<file path="src/rtl/qam_mod_mixer_if.sv">
// Symbol, carrier and modulated-output handshakes of the QAM mixer, plus the
// run-time mode select and level-error reporting.
interface qam_mod_mixer_if #(
    parameter int CW    = 8,
    parameter int LW    = 4,
    parameter int OUT_W = 10
);
    logic [1:0]              cfg_mode;
    logic                    sym_valid;
    logic                    sym_ready;
    logic signed [LW-1:0]    sym_i;
    logic signed [LW-1:0]    sym_q;
    logic                    cor_valid;
    logic                    cor_ready;
    logic signed [CW-1:0]    sin;
    logic signed [CW-1:0]    cos;
    logic                    qam_valid;
    logic                    qam_ready;
    logic signed [OUT_W-1:0] qam_out;
    logic                    qam_sat;
    logic                    err_level;
    logic [7:0]              err_cnt;
    logic                    err_clr;

    modport slave (
        input  cfg_mode, sym_valid, sym_i, sym_q, cor_valid, sin, cos,
               qam_ready, err_clr,
        output sym_ready, cor_ready, qam_valid, qam_out, qam_sat,
               err_level, err_cnt
    );

    modport master (
        output cfg_mode, sym_valid, sym_i, sym_q, cor_valid, sin, cos,
               qam_ready, err_clr,
        input  sym_ready, cor_ready, qam_valid, qam_out, qam_sat,
               err_level, err_cnt
    );
endinterface

</file>
<file path="src/rtl/qam_mod_mixer.sv">
// Three-stage QAM mixer: qam_out = I*cos - Q*sin with level checking,
// rounding/saturation and valid/ready flow control on all streams.
module qam_mod_mixer #(
    parameter int CW    = 8,
    parameter int LW    = 4,
    parameter int OUT_W = 10,
    parameter int SHIFT = 0
) (
    input  logic           axi_clk,
    input  logic           axi_rstn,
    qam_mod_mixer_if.slave bus
);
    localparam int PW  = CW + LW - 1;
    localparam int FW  = CW + LW;
    localparam int LW1 = LW + 1;
    localparam int EW  = (OUT_W >= FW + 1) ? OUT_W + 1 : FW + 1;
    localparam int RND = (1 << SHIFT) >> 1;
    localparam logic signed [EW-1:0] SAT_HI = EW'((64'sd1 <<< (OUT_W - 1)) - 64'sd1);
    localparam logic signed [EW-1:0] SAT_LO = ~SAT_HI;

    // Odd and within the constellation's magnitude limit; mode 3 rejects all.
    function automatic logic lvl_ok(input logic signed [LW-1:0] lvl,
                                    input logic [1:0] mode);
        logic signed [LW:0] w;
        logic signed [LW:0] mag;
        logic signed [LW:0] lim;
        w   = LW1'(lvl);
        mag = (w < 0) ? -w : w;
        case (mode)
            2'd0:    lim = LW1'(1);
            2'd1:    lim = LW1'(3);
            2'd2:    lim = LW1'(7);
            default: lim = '0;
        endcase
        return lvl[0] && (mag <= lim);
    endfunction

    function automatic logic [OUT_W:0] round_sat(input logic signed [FW-1:0] sum);
        logic signed [EW-1:0] x;
        x = (EW'(sum) + EW'(RND)) >>> SHIFT;
        if (x > SAT_HI)
            return {1'b1, SAT_HI[OUT_W-1:0]};
        else if (x < SAT_LO)
            return {1'b1, SAT_LO[OUT_W-1:0]};
        return {1'b0, x[OUT_W-1:0]};
    endfunction

    logic vld_p0, vld_p1, vld_p2;
    logic ld_p0, ld_p1, ld_p2, s1_free, fire;
    logic ok_i, ok_q, err_hit;

    logic signed [LW-1:0]    i_p0, nq_p0;
    logic signed [CW-1:0]    cos_p0, sin_p0;
    logic signed [PW-1:0]    p_i_p1, p_q_p1;
    logic signed [OUT_W-1:0] out_p2;
    logic                    sat_p2;
    logic [7:0]              err_cnt_r;
    logic                    err_level_r;

    assign ld_p2   = !vld_p2 || bus.qam_ready;
    assign ld_p1   = !vld_p1 || ld_p2;
    assign ld_p0   = !vld_p0 || ld_p1;
    // Ready is held off while reset is asserted, not just after it.
    assign s1_free = axi_rstn && ld_p0;
    assign fire    = bus.sym_valid && bus.cor_valid && s1_free;

    assign bus.sym_ready = s1_free && bus.cor_valid;
    assign bus.cor_ready = s1_free && bus.sym_valid;

    assign ok_i    = lvl_ok(bus.sym_i, bus.cfg_mode);
    assign ok_q    = lvl_ok(bus.sym_q, bus.cfg_mode);
    assign err_hit = fire && !(ok_i && ok_q);

    always_ff @(posedge axi_clk or negedge axi_rstn) begin
        if (!axi_rstn) begin
            vld_p0 <= 1'b0;
            vld_p1 <= 1'b0;
            vld_p2 <= 1'b0;
        end else begin
            if (ld_p0) vld_p0 <= fire;
            if (ld_p1) vld_p1 <= vld_p0;
            if (ld_p2) vld_p2 <= vld_p1;
        end
    end

    // S1: decoded levels (invalid channel forced to 0), Q pre-negated
    always_ff @(posedge axi_clk) begin
        if (fire) begin
            i_p0   <= ok_i ? bus.sym_i : '0;
            nq_p0  <= ok_q ? -bus.sym_q : '0;
            cos_p0 <= bus.cos;
            sin_p0 <= bus.sin;
        end
    end

    // S2: partial products
    always_ff @(posedge axi_clk) begin
        if (ld_p1 && vld_p0) begin
            p_i_p1 <= PW'(i_p0) * PW'(cos_p0);
            p_q_p1 <= PW'(nq_p0) * PW'(sin_p0);
        end
    end

    // S3: sum, round, saturate into the output register
    always_ff @(posedge axi_clk or negedge axi_rstn) begin
        if (!axi_rstn) begin
            out_p2 <= '0;
            sat_p2 <= 1'b0;
        end else if (ld_p2 && vld_p1) begin
            {sat_p2, out_p2} <= round_sat(FW'(p_i_p1) + FW'(p_q_p1));
        end
    end

    // A clear coinciding with an error leaves exactly that one error counted.
    always_ff @(posedge axi_clk or negedge axi_rstn) begin
        if (!axi_rstn) begin
            err_cnt_r   <= '0;
            err_level_r <= 1'b0;
        end else if (err_hit) begin
            err_cnt_r   <= bus.err_clr ? 8'd1 :
                           (err_cnt_r == 8'hFF) ? 8'hFF : err_cnt_r + 8'd1;
            err_level_r <= 1'b1;
        end else if (bus.err_clr) begin
            err_cnt_r   <= '0;
            err_level_r <= 1'b0;
        end
    end

    assign bus.qam_valid = vld_p2;
    assign bus.qam_out   = out_p2;
    assign bus.qam_sat   = sat_p2;
    assign bus.err_cnt   = err_cnt_r;
    assign bus.err_level = err_level_r;
endmodule

</file>
<file path="src/flat_wrapper.sv">
// flat-port wrapper written by rule: the top's interface ports become plain ports
module qam_mod_mixer_flat 
#(
    parameter int CW    = 8,
    parameter int LW    = 4,
    parameter int OUT_W = 10,
    parameter int SHIFT = 0
)
  (axi_clk, axi_rstn, bus_cfg_mode, bus_sym_valid, bus_sym_i, bus_sym_q, bus_cor_valid, bus_sin, bus_cos, bus_qam_ready, bus_err_clr, bus_sym_ready, bus_cor_ready, bus_qam_valid, bus_qam_out, bus_qam_sat, bus_err_level, bus_err_cnt);
  qam_mod_mixer_if #(.CW(CW), .LW(LW), .OUT_W(OUT_W)) bus_i ();
  input  logic axi_clk;
  input  logic axi_rstn;
  input wire logic [$bits(bus_i.cfg_mode)-1:0] bus_cfg_mode;
  input wire logic [$bits(bus_i.sym_valid)-1:0] bus_sym_valid;
  input wire logic [$bits(bus_i.sym_i)-1:0] bus_sym_i;
  input wire logic [$bits(bus_i.sym_q)-1:0] bus_sym_q;
  input wire logic [$bits(bus_i.cor_valid)-1:0] bus_cor_valid;
  input wire logic [$bits(bus_i.sin)-1:0] bus_sin;
  input wire logic [$bits(bus_i.cos)-1:0] bus_cos;
  input wire logic [$bits(bus_i.qam_ready)-1:0] bus_qam_ready;
  input wire logic [$bits(bus_i.err_clr)-1:0] bus_err_clr;
  output wire logic [$bits(bus_i.sym_ready)-1:0] bus_sym_ready;
  output wire logic [$bits(bus_i.cor_ready)-1:0] bus_cor_ready;
  output wire logic [$bits(bus_i.qam_valid)-1:0] bus_qam_valid;
  output wire logic [$bits(bus_i.qam_out)-1:0] bus_qam_out;
  output wire logic [$bits(bus_i.qam_sat)-1:0] bus_qam_sat;
  output wire logic [$bits(bus_i.err_level)-1:0] bus_err_level;
  output wire logic [$bits(bus_i.err_cnt)-1:0] bus_err_cnt;
  assign bus_i.cfg_mode = bus_cfg_mode;
  assign bus_i.sym_valid = bus_sym_valid;
  assign bus_i.sym_i = bus_sym_i;
  assign bus_i.sym_q = bus_sym_q;
  assign bus_i.cor_valid = bus_cor_valid;
  assign bus_i.sin = bus_sin;
  assign bus_i.cos = bus_cos;
  assign bus_i.qam_ready = bus_qam_ready;
  assign bus_i.err_clr = bus_err_clr;
  assign bus_sym_ready = bus_i.sym_ready;
  assign bus_cor_ready = bus_i.cor_ready;
  assign bus_qam_valid = bus_i.qam_valid;
  assign bus_qam_out = bus_i.qam_out;
  assign bus_qam_sat = bus_i.qam_sat;
  assign bus_err_level = bus_i.err_level;
  assign bus_err_cnt = bus_i.err_cnt;
  qam_mod_mixer #(.CW(CW), .LW(LW), .OUT_W(OUT_W), .SHIFT(SHIFT)) u_core (.axi_clk(axi_clk), .axi_rstn(axi_rstn), .bus(bus_i));
endmodule
</file>
<file path="config.mk">
export PLATFORM = ihp-sg13g2
export DESIGN_NAME = qam_mod_mixer_flat
export DESIGN_NICKNAME = d
export VERILOG_FILES = /design/src/rtl/qam_mod_mixer_if.sv /design/src/rtl/qam_mod_mixer.sv /design/src/flat_wrapper.sv
export SDC_FILE = /design/constraint.sdc
export NUM_CORES = 1
export LEC_CHECK = 0
export ABC_CLOCK_PERIOD_IN_PS = 2360
export BUFFER_PORTS_ARGS = -buffer_cell sg13g2_buf_2
export CAP_MARGIN = 20
export CORE_UTILIZATION = 61
export DETAILED_ROUTE_END_ITERATION = 12
export GPL_TIMING_DRIVEN = 0
export PLACE_DENSITY = 0.81
export SETUP_SLACK_MARGIN = 0.5
export SYNTH_ARGS = -nofsm -noshare
export SYNTH_HDL_FRONTEND = slang
export SYNTH_SLANG_ARGS = --single-unit
</file>
<file path="constraint.sdc">
create_clock -name axi_clk -period 2.36 [get_ports axi_clk]
set_input_delay 0.118 -clock axi_clk [delete_from_list [all_inputs] [get_ports axi_clk]]
set_output_delay 0.118 -clock axi_clk [all_outputs]
set_load 0.05 [all_outputs]
</file>
# Word-level counts from Yosys, hierarchy flattened
# Cells that the tools add are included.
# Widths: inputs -> output; s select.
# totals
inputBits	32
n_memories	0
latch_bits	0
ramBits	0
register_bits	69
romBits	0
# classes
div	0
n_bitwise	0
reduce_logical	20
shift	0
n_addsub	5
eq_ne	3
mul	2
order_cmp	6
muxes	15
# op_table
op	n
$mux 11	3
$mux 8	4
$mul 4x8->11	2
$add 11x11->12	1
$gt 12x10->1 const B	1
$lt 12x10->1 const B	1
$logic_and 1x1->1	11
$le 5x4->1	2
$mux 5	2
$neg 4->5	2
$pmux 3 s3	1
$add 8x1->8 const B	1
$eq 8x8->1 const B	1
$lt 4x1->1 const B	2
$mux 1	5
$logic_not 1->1	4
$neg 4->4	1
$logic_or 1x1->1	3
$eq 2x1->1 const B	1
$eq 2x2->1 const B	1
$logic_not 2->1	1
$reduce_bool 2->1	1

# Logic depth before layout (Yosys ltp)
# Gate-level depths: netlist (run 1).
# logic_depth
word_depth	8
mapped_depth	14

# Worst setup path before layout (run 1)
# Ideal clock, no wire load.
# synth_timing
path_type	register to register
from	reg u_core.vld_p2 (netlist: u_core.bus.qam_valid)
to	reg u_core.err_cnt_r[6] (netlist: u_core.bus.err_cnt[6])
setup_ns	0.125
t_required_ns	2.235
setup_slack_ns	0.516
synth_period_minus_slack_ns	1.844
t_arrival_ns	1.719
path_stages_with_launch	12
path_cell_list	dfrbpq_1 > nor2b_1 > nand3_1 > and2_1 > and2_1 > nand2_1 > buf_1 > a21o_1 > buf_1 > nor3_1 > and4_1 > nor3_1
# synth_via
elab_chain_len	8
# synth_rtl
element	line_no	text
from (decl)	qam_mod_mixer.sv:48	logic vld_p0, vld_p1, vld_p2;
from (signal assigned)	qam_mod_mixer.sv:82	if (ld_p2) vld_p2 <= vld_p1;
$logic_not 1->1 (*)	qam_mod_mixer.sv:60	assign ld_p2 = !vld_p2 || bus.qam_ready;
$logic_or 1x1->1 (*)	qam_mod_mixer.sv:60	
$logic_or 1x1->1 (*)	qam_mod_mixer.sv:61	assign ld_p1 = !vld_p1 || ld_p2;
$logic_or 1x1->1 (*)	qam_mod_mixer.sv:62	assign ld_p0 = !vld_p0 || ld_p1;
$logic_and 1x1->1 (*)	qam_mod_mixer.sv:64	assign s1_free = axi_rstn && ld_p0;
$logic_and 1x1->1 (*)	qam_mod_mixer.sv:65	assign fire = bus.sym_valid && bus.cor_valid && s1_free;
$logic_and 1x1->1 (*)	qam_mod_mixer.sv:72	assign err_hit = fire && !(ok_i && ok_q);
$mux 8 / $reduce_bool 2->1 (equally long branches)	-	
to (signal assigned)	qam_mod_mixer.sv:120	err_cnt_r <= bus.err_clr ? 8'd1 :
to (decl)	qam_mod_mixer.sv:57	logic [7:0] err_cnt_r;
# Mark *: on every way between the ends. The rest lies on a longest branch, timed or not.
# A chain may end at the register's enable or synchronous reset.

# Worst setup path after layout (run 1)
# layout_timing
from	reg u_core.nq_p0[1]
to	reg u_core.p_q_p1[8]
# layout_via
elab_chain_len	1
# layout_rtl
element	line_no	text
from (decl)	qam_mod_mixer.sv:52	logic signed [LW-1:0] i_p0, nq_p0;
from (signal assigned)	qam_mod_mixer.sv:90	nq_p0 <= ok_q ? -bus.sym_q : '0;
$mul 4x8->11	qam_mod_mixer.sv:100	p_q_p1 <= PW'(nq_p0) * PW'(sin_p0);
to (signal assigned)	qam_mod_mixer.sv:100	
to (decl)	qam_mod_mixer.sv:54	logic signed [PW-1:0] p_i_p1, p_q_p1;
# No other way between the ends.

==> metrics.txt, run 1 <==
status=finished, violations left; failing checks=fanout limit; top cells by area, synth=dfrbpq_1 31%, xnor2_1 9.4%, nand2_1 8.6%; Die Area=28270 um2; # Max-Cap Violations=0; clock buffer depth=2; Crit Path Category=flop to flop; core area=17030 um2; Final #Nets=1149; Vias=7941; clock slew at the register clock pins of the worst setup and hold paths=40 ps; routed vias/inst=7.052; HP Class=primary input to flop; minimum clock period=2257 ps; CTS tree=done; RSZ-0062 raised after global routing=true; max-slew violation count=0; io pins=55; Power Dens Cells=338.9 nW/um2; ant diodes=0; Fin Setup TNS=0 ps; Cell Rows=34; DIE WIDTH=168.1 um; Final Hold Fails=0; DRC=0; drt initial violations=870; Layout area overhead=36.38%; CP required=2560 ps; Die H=168.1 um; Synth cell types=34; Buffers on Ports=53; gr usage total=0.1300; share of layout cells above drive strength 1=0.1821; initial antenna violation count=0; Synthesis Warnings=1; Slew headroom=0.8909; largest net degree at the start of global routing=17; Worst Path Arrival=2460 ps; power consumption=about 5.0 mW; CTS sink count=69; Max Clk Rate=between 400 and 500 MHz; Layout Skew=around 6.3 ps; Setup crit start kind=flop; HPWL Detailed=16530 um; DRT Wirelength=33940 um; gr ovfl total=0; number of iterations in the first detailed-routing pass=5; Starting Density=0.6351; Final Setup Violations=0; Fill cells=488; Post-Synthesis Cells=about 800; vias in the first global route=6673; H-tree lvl count=4; Setup WS pre-CTS=-53.71 ps; syn avg cell area=13.47 um2; Final Util=0.8662; crit path max fanout=7; Clk Latency, worst-skew pair=330 ps; Final ANT Viol Nets=0; post-synthesis cell area=10810 um2; Worst-Margin Slew=273.7 ps; first-pass GRT wire length=43290 um; Root Buffer=buf_4; WL/cell=30.14 um; most frequent cells in the layout=159 x buf_1, 115 x nand2_1, 88 x buf_2, 87 x o21ai_1, 70 x xnor2_1; CTS buffer count=17; final worst setup slack=102.8 ps; tap cells=0; Peak VDD IR=4.972 mV; GP Congestion=0.5159; max-fanout violation count=1; most common cell after layout, fill and taps aside=buf_1; largest area contributor in the netlist=dfrbpq_1; Static Leak=304.3 nW; post-synth top area share=0.3126; Critical Path End Type=flop; Tcrit/Tclk final=0.9564; Seq/Total Area, Yosys=0.3126; Seq cells post-synth=69
==> sequential cells by signal, indices dropped and copies added, names as in the netlist, 4 cells and up <==
register and count:
u_core.nq_p0 4, u_core.i_p0 4, u_core.bus.err_cnt 8, u_core.bus.qam_out 10, u_core.cos_p0 8, u_core.p_q_p1 11, u_core.p_i_p1 11, u_core.sin_p0 8
==> metal layers <==
layer,share of wire,wire length [um],vias up,track usage
Metal1,-,-,3369,-
Metal2,0.44,14810,3582,0.3514
Metal3,0.36,12150,943,0.1723
Metal4,0.20,6782,47,0.02045
Metal5,0.0059,200,-,0
==> power breakdown <==
group | switching, mW | internal (mW)
sequential | 0.131 | 1.93
clock | 0.378 | 0.525
combinational | 1.14 | 0.895
total | 1.65 | 3.35
==> synth_stat cells, drive strengths merged <==
library cell and count:
buf 66, a21o 21, tiehi 1, nor2 46
nand3b 8, and4 4, a21oi 36, and3 9
and2 20, o21ai 87, a22oi 31, nand2 129
nor3 23, mux2 24, inv 34, nor2b 11
nand4 11, nand2b 22, or4 1, xor2 30
or3 1, xnor2 70, nand3 22, or2 11
nor4 4, dfrbpq 69, a221oi 12
==> final cells by class <==
class	instances	area (um2)	area share
buffer	66	950.7	0.06447
clock buffer	17	391.9	0.02657
clock inverter	11	59.88	0.004060
inverter	34	190.5	0.01292
multi-input combinational	633	6706	0.4547
sequential	69	3397	0.2303
tie	46	333.8	0.02264
timing repair buffer	250	2718	0.1843
==> path summary, 6_finish.rpt <==
check | cells after the start | slack [ps] | start | endpoint
worst max-delay path | 17 | 100 | u_core.nq_p0[1] | u_core.p_q_p1[8]
worst min-delay path | 3 | 80 | bus_sym_q[1] | u_core.nq_p0[1]
worst max register to register | 17 | 100 | u_core.nq_p0[1] | u_core.p_q_p1[8]
worst min register to register | 2 | 300 | u_core.bus.qam_out[6] | u_core.bus.qam_out[6]
max in group asynchronous | 3 | 1920 | axi_rstn | u_core.bus.err_cnt[5]
min in group asynchronous | 2 | 150 | axi_rstn | u_core.bus.qam_sat
==> worst max-delay path, stage by stage, from the launching register on <==
cell and delay, ps:
dfrbpq_2 200, buf_8 90, buf_16 80, buf_1 80
a22oi_1 180, and2_1 160, nor3_1 50, a221oi_1 170
and3_1 190, buf_8 90, a221oi_1 80, and2_1 140
buf_8 90, buf_16 70, a22oi_1 90, nand3_1 150
xnor2_1 130, o21ai_1 80
==> through the flow <==
step	cells	hold WS, ps	area (um2)
floorplan	848	215.0	11140
global placement	901	278.9	11620
detailed placement	943	263.7	11930
CTS	1091	14.87	14130
global route	1126	59.27	14750
finish	1126	76.76	14750
==> repair_timing <==
action	4_1_cts	5_1_grt
pin swaps	82	64
setup buffers	99	35
endpoints found under the setup margin	25	43
cloned	0	0
hold endpoints to repair	21	0
hold buffers	21	0
gates resized for setup	105	56
==> cell families after synthesis <==
logic type,Yosys count,share of synthesized area
AOI/OAI and AO/OA,187,0.1756
xor gates and xnor gates,100,0.1342
buffers and inverters,100,0.08441
DFF,69,0.3126
muxes,24,0.04027
other,1,0.0006712
and+or+nand+nor,322,0.2522
(Power assumes the default switching activity.)
==> run 2, diff against run 1 <==
--- a/config.mk
+++ b/config.mk
@@ -9,6 +9,7 @@
 export BUFFER_PORTS_ARGS = -buffer_cell sg13g2_buf_2
 export CAP_MARGIN = 20
 export CORE_UTILIZATION = 61
+export CTS_BUF_LIST = sg13g2_buf_16
 export DETAILED_ROUTE_END_ITERATION = 12
 export GPL_TIMING_DRIVEN = 0
 export PLACE_DENSITY = 0.81
==> metrics.txt, run 2 (synthesized netlist as in run 1, its figures left out) <==
status=finished, violations left; failing checks=fanout limit; minimum clock period=2170 ps; end of the worst hold path=u_core.bus.err_cnt[4]; slowest stage cell, crit path=dfrbpq_2; core area=17030 um2; Layout area overhead=33.83%; routed vias/inst=6.720; Final Hold Fails=0; CP max stage delay=around 200 ps; Max Clk Rate=roughly 460 MHz; WL/cell=between 20 and 30 um; Slew headroom=0.8958; CP required=2440 ps; Combinational Power Share=0.347; Final Setup Violations=0; crit path from=u_core.nq_p0[1]; Critical R2R Capture=u_core.p_q_p1[8]; ant diodes=0; CTS tree=done; DRT Metal2 WL=13800 um; Switching Share=0.3001; CTS buffer count=17; H-tree lvl count=4; CP cell instances=buf_8 > buf_16 > buf_8 > nand2_2 > o21ai_1 > o21ai_1 > buf_1 > a221oi_1 > and3_1 > buf_8 > a221oi_1 > and2_1 > buf_8 > buf_16 > a22oi_1 > nand3_1 > xnor2_1 > o21ai_1; power share of the clock group=0.276; Power Dens Cells=approximately 380 nW/um2; final worst setup slack=189.5 ps; most common cell after layout, fill and taps aside=buf_1; io pins=55; Tcrit/Tclk final=0.9197; Final #Nets=between 1000 and 1500; Internal=3.819 mW; Sw Pwr=1.638 mW; DIE WIDTH=168.1 um; Metal3 Use GR=0.1659; critical path's most frequent cell=buf_8; Starting Density=0.6351; Setup WS pre-CTS=-53.71 ps; Setup crit start kind=flop; DRC=0; RSZ-0062 raised after global routing=true; DRT Wirelength=roughly 30000 um; Die H=168.1 um; HPWL Detailed=16530 um; DR WL Metal3=11010 um; Final ANT Viol Nets=0; first-pass GRT wire length=41460 um; flop2flop setup slack=190 ps; clock slew at the register clock pins of the worst setup and hold paths=20 ps; Layout Skew=around 14 ps; Metal4 wire len=approximately 4400 um; # Max-Cap Violations=0; tap cells=0; power consumption=5.457 mW; share of layout cells above drive strength 1=0.1716; R2R cell count=18; gr usage total=0.1261; GP Congestion=0.5159; drt initial violations=694; crit path max fanout=8; origin of the critical flop-to-flop path=u_core.nq_p0[1]; Vias=7285; largest net degree at the start of global routing=17; Critical Path End Type=flop; CTS sink count=69; max-fanout violation count=1; vias in the first global route=6428; HP Class=primary input to flop; GRT Metal4 Usage=0.02657; initial antenna violation count=0; gr busiest metal=Metal2; Cell Rows=34; max-slew violation count=0; Root Buffer=buf_16; min-delay src=bus_err_clr; most frequent cells in the layout=147 x buf_1, 117 x nand2_1, 87 x o21ai_1, 83 x buf_2, 70 x xnor2_1; number of iterations in the first detailed-routing pass=5; clock buffer depth=2; worst hold path stage count=2; GR Util Metal2=0.3354; Static Leak=303.9 nW; Crit Path Category=flop to flop; gr ovfl total=0; Clk Latency, worst-skew pair=~220 ps; Sequential Power Share=0.377; Worst Path Arrival=2250 ps; Die Area=28270 um2; Peak VDD IR=7.062 mV; Worst-Margin Slew=around 260 ps; Buffers on Ports=53
==> run 2: cell types whose count changed in the layout (fill, tap and decap cells not counted), sizes merged <==
cell,previous run,this run
buf,312,291
dlygate4sd3,21,0
==> run 2: power by group through the flow <==
stage | Sequential, mW | Combinational [mW] | Clock, mW
after floorplan | 2.15 | 1.02 | 0
after global placement | 2.05 | 1.38 | 0
after detailed placement | 2.06 | 1.48 | 0
after CTS | 2.05 | 1.72 | 1.50
after global routing | 2.08 | 2.03 | 1.57
final | 2.06 | 1.89 | 1.50
==> run 2: what timing repair did <==
action,in CTS,in global routing
gates resized for setup,100,37
endpoints found under the setup margin,25,43
setup buffers,84,29
hold buffers,0,0
pin swaps,69,54
==> run 2: worst max-delay path: cells and delay by family, from the launching register on <==
family	cells	cell delay (ps)
simple gates	4	520
compound gates	6	610
buf+inv	7	570
flops	1	200
xor+xnor	1	150
==> run 2: final cells by class <==
cell class,count,area [um2]
clock buffer,17,771.1
fill,581,2555
tie,46,333.8
clock inverter,11,59.88
buffer,66,919.9
timing repair buffer,208,2132
inverter,34,190.5
sequential,69,3391
multi-input combinational,633,6673
==> run 2: stage by stage <==
| step | instance area, um2 | hold slack (ps) | utilization | instances | setup TNS, ps |
|---|---|---|---|---|---|
| final | 14470 | 50.60 | 0.8500 | 1084 | 0 |
| after global routing | 14470 | 27.52 | 0.8500 | 1084 | 0 |
| after CTS | 14060 | 24.38 | 0.8257 | 1055 | 0 |
| after detailed placement | 11930 | 263.7 | 0.7004 | 943 | -117.2 |
| after global placement | 11620 | 278.9 | 0.6825 | 901 | 0 |
| after floorplan | 11140 | 215.0 | - | 848 | 0 |
==> run 2: worst max path at each step <==
stage                                        to  slack [ps]  cells past startpoint
after floorplan           u_core.bus.err_cnt[6]         520                     11
after global placement    u_core.bus.err_cnt[6]         380                     10
after detailed placement       u_core.p_q_p1[9]         -50                     16
after CTS                     u_core.p_q_p1[10]         380                     15
after global routing          u_core.p_q_p1[10]         100                     13
final                          u_core.p_q_p1[8]         190                     18
==> run 2: routing by layer <==
metal | share of wire | up-vias
Metal5 | 0.0021 | -
Metal4 | 0.15 | 25
Metal3 | 0.38 | 677
Metal2 | 0.47 | 3299
Metal1 | - | 3284
==> run 3, diff against run 2 <==
--- a/config.mk
+++ b/config.mk
@@ -9,10 +9,10 @@
 export BUFFER_PORTS_ARGS = -buffer_cell sg13g2_buf_2
 export CAP_MARGIN = 20
 export CORE_UTILIZATION = 61
-export CTS_BUF_LIST = sg13g2_buf_16
 export DETAILED_ROUTE_END_ITERATION = 12
 export GPL_TIMING_DRIVEN = 0
 export PLACE_DENSITY = 0.81
+export RECOVER_POWER = 100
 export SETUP_SLACK_MARGIN = 0.5
 export SYNTH_ARGS = -nofsm -noshare
 export SYNTH_HDL_FRONTEND = slang
==> metrics.txt, run 3 (synthesized netlist as in run 1, its figures left out) <==
GP Congestion=0.5159; HPWL Detailed=16530 um; failing checks=fanout limit; Layout Skew=5.184 ps; Cell Rows=34; Die H=about 170 um; Root Buffer=buf_4; R2R cell count=17; Max Clk Rate=between 400 and 500 MHz; WL/cell=between 30 and 40 um; Final #Nets=1149; vias in the first global route=6673; gr usage total=0.1300; Final Util=0.8590; RSZ-0062 raised after global routing=true; min-delay src=bus_sym_q[1]; area of the multi-input gates=6668 um2; # Max-Cap Violations=0; slowest stage cell, crit path=dfrbpq_1; Slew headroom=0.8710; CTS buffer count=17; Static Leak=roughly 300 nW; Die Area=28270 um2; DRC=0; origin of the critical flop-to-flop path=u_core.nq_p0[1]; CP required=about 2600 ps; routed vias/inst=6.982; max-fanout violation count=1; tap cells=0; share of layout cells above drive strength 1=0.1448; CTS tree=done; CP max stage delay=200 ps; CP cell instances=buf_8 > buf_16 > buf_1 > a22oi_1 > and2_1 > nor3_1 > a221oi_1 > and3_1 > buf_8 > a221oi_1 > and2_1 > buf_8 > buf_16 > a22oi_1 > nand3_1 > xnor2_1 > o21ai_1; Layout area overhead=35.25%; most frequent cells in the layout=192 x buf_1, 116 x nand2_1, 87 x o21ai_1, 70 x xnor2_1, 62 x dfrbpq_1; core area=approximately 17000 um2; Vias=7862; Fin Setup TNS=0 ps; minimum clock period=approximately 2300 ps; Worst Path Arrival=2480 ps; Fill cells=519; FF/Latch Area=3393 um2; Setup crit start kind=flop; Peak VDD IR=5.013 mV; io pins=55; final worst setup slack=83.69 ps; Crit Path Category=flop to flop; drt initial violations=786; power consumption=about 5 mW; critical path's most frequent cell=buf_8; Final ANT Viol Nets=0; ant diodes=0; crit path max fanout=7; Final Hold Fails=0; CTS sink count=69; Inst Count DP=943; clock buffer depth=2; cell area after layout=14630 um2; Starting Density=0.6351; number of iterations in the first detailed-routing pass=8; most common cell after layout, fill and taps aside=buf_1; Setup WS pre-CTS=-53.71 ps; status=finished, violations left; HP Class=primary input to flop; Layout Cells excl Fill=1126; crit path from=u_core.nq_p0[1]; DRT Wirelength=33800 um; H-tree lvl count=4; gr ovfl total=0; Buffers on Ports=53; placed inst area=11930 um2; worst hold path stage count=3; Critical Path End Type=flop; Worst-Margin Slew=323.5 ps; first-pass GRT wire length=43290 um; Power Dens Cells=339.2 nW/um2; Clk Latency, worst-skew pair=about 330 ps; initial antenna violation count=0; Hold Slack=72.51 ps; clock slew at the register clock pins of the worst setup and hold paths=40 ps; DIE WIDTH=168.1 um; largest net degree at the start of global routing=17; Tcrit/Tclk final=0.9645; max-slew violation count=0; Final Setup Violations=0
==> run 3: cell count changes in the layout (fill, tap and decap cells not counted), sizes merged <==
cell         delta
buf            +21
dlygate4sd3    +21
==> run 3: worst paths after layout <==
check                                              to  slack (ps)
worst max register to register       u_core.p_q_p1[8]          80
max in group asynchronous       u_core.bus.err_cnt[5]        1920
worst max-delay path                 u_core.p_q_p1[8]          80
worst min register to register  u_core.bus.qam_out[6]         300
worst min-delay path                  u_core.nq_p0[1]          70
min in group asynchronous          u_core.bus.qam_sat         150
==> run 3: timing repair <==
| action | 4_1_cts | 5_1_grt |
|---|---|---|
| hold buffers | 21 | 0 |
| gates resized for setup | 105 | 56 |
| pin swaps | 82 | 64 |
| setup endpoints to repair | 25 | 43 |
| setup buffers | 99 | 35 |
| hold endpoints to repair | 21 | 0 |
==> run 3: layout make-up <==
class                   instances  area share
multi-input cells             633      0.4559
flip-flops and latches         69      0.2320
repair buffers                250      0.1817
plain buffers                  66     0.06364
clock buffers                  17     0.02680
tie cells                      46     0.02283
inverters                      34     0.01303
clock inverters                11    0.004094
==> run 3: power breakdown <==
part	internal (mW)	switching (mW)	total, mW
clock	0.525	0.376	0.901
sequential	1.93	0.129	2.06
combinational	0.869	1.13	2.00
total	3.33	1.64	4.96
==> run 3: critical path: cells and delay by family, from the launching register on <==
family / cells / cell delay (ps)
AOI/OAI and AO/OA: 5 / 600
xor gates and xnor gates: 1 / 130
buffers and inverters: 6 / 510
and+or+nand+nor: 5 / 690
DFF: 1 / 200
==> run 3: layer usage <==
metal,track usage,vias up,wire length (um)
Metal1,-,3371,-
Metal2,0.3514,3522,14870
Metal3,0.1723,921,12080
Metal4,0.02045,48,6648
Metal5,0,-,201
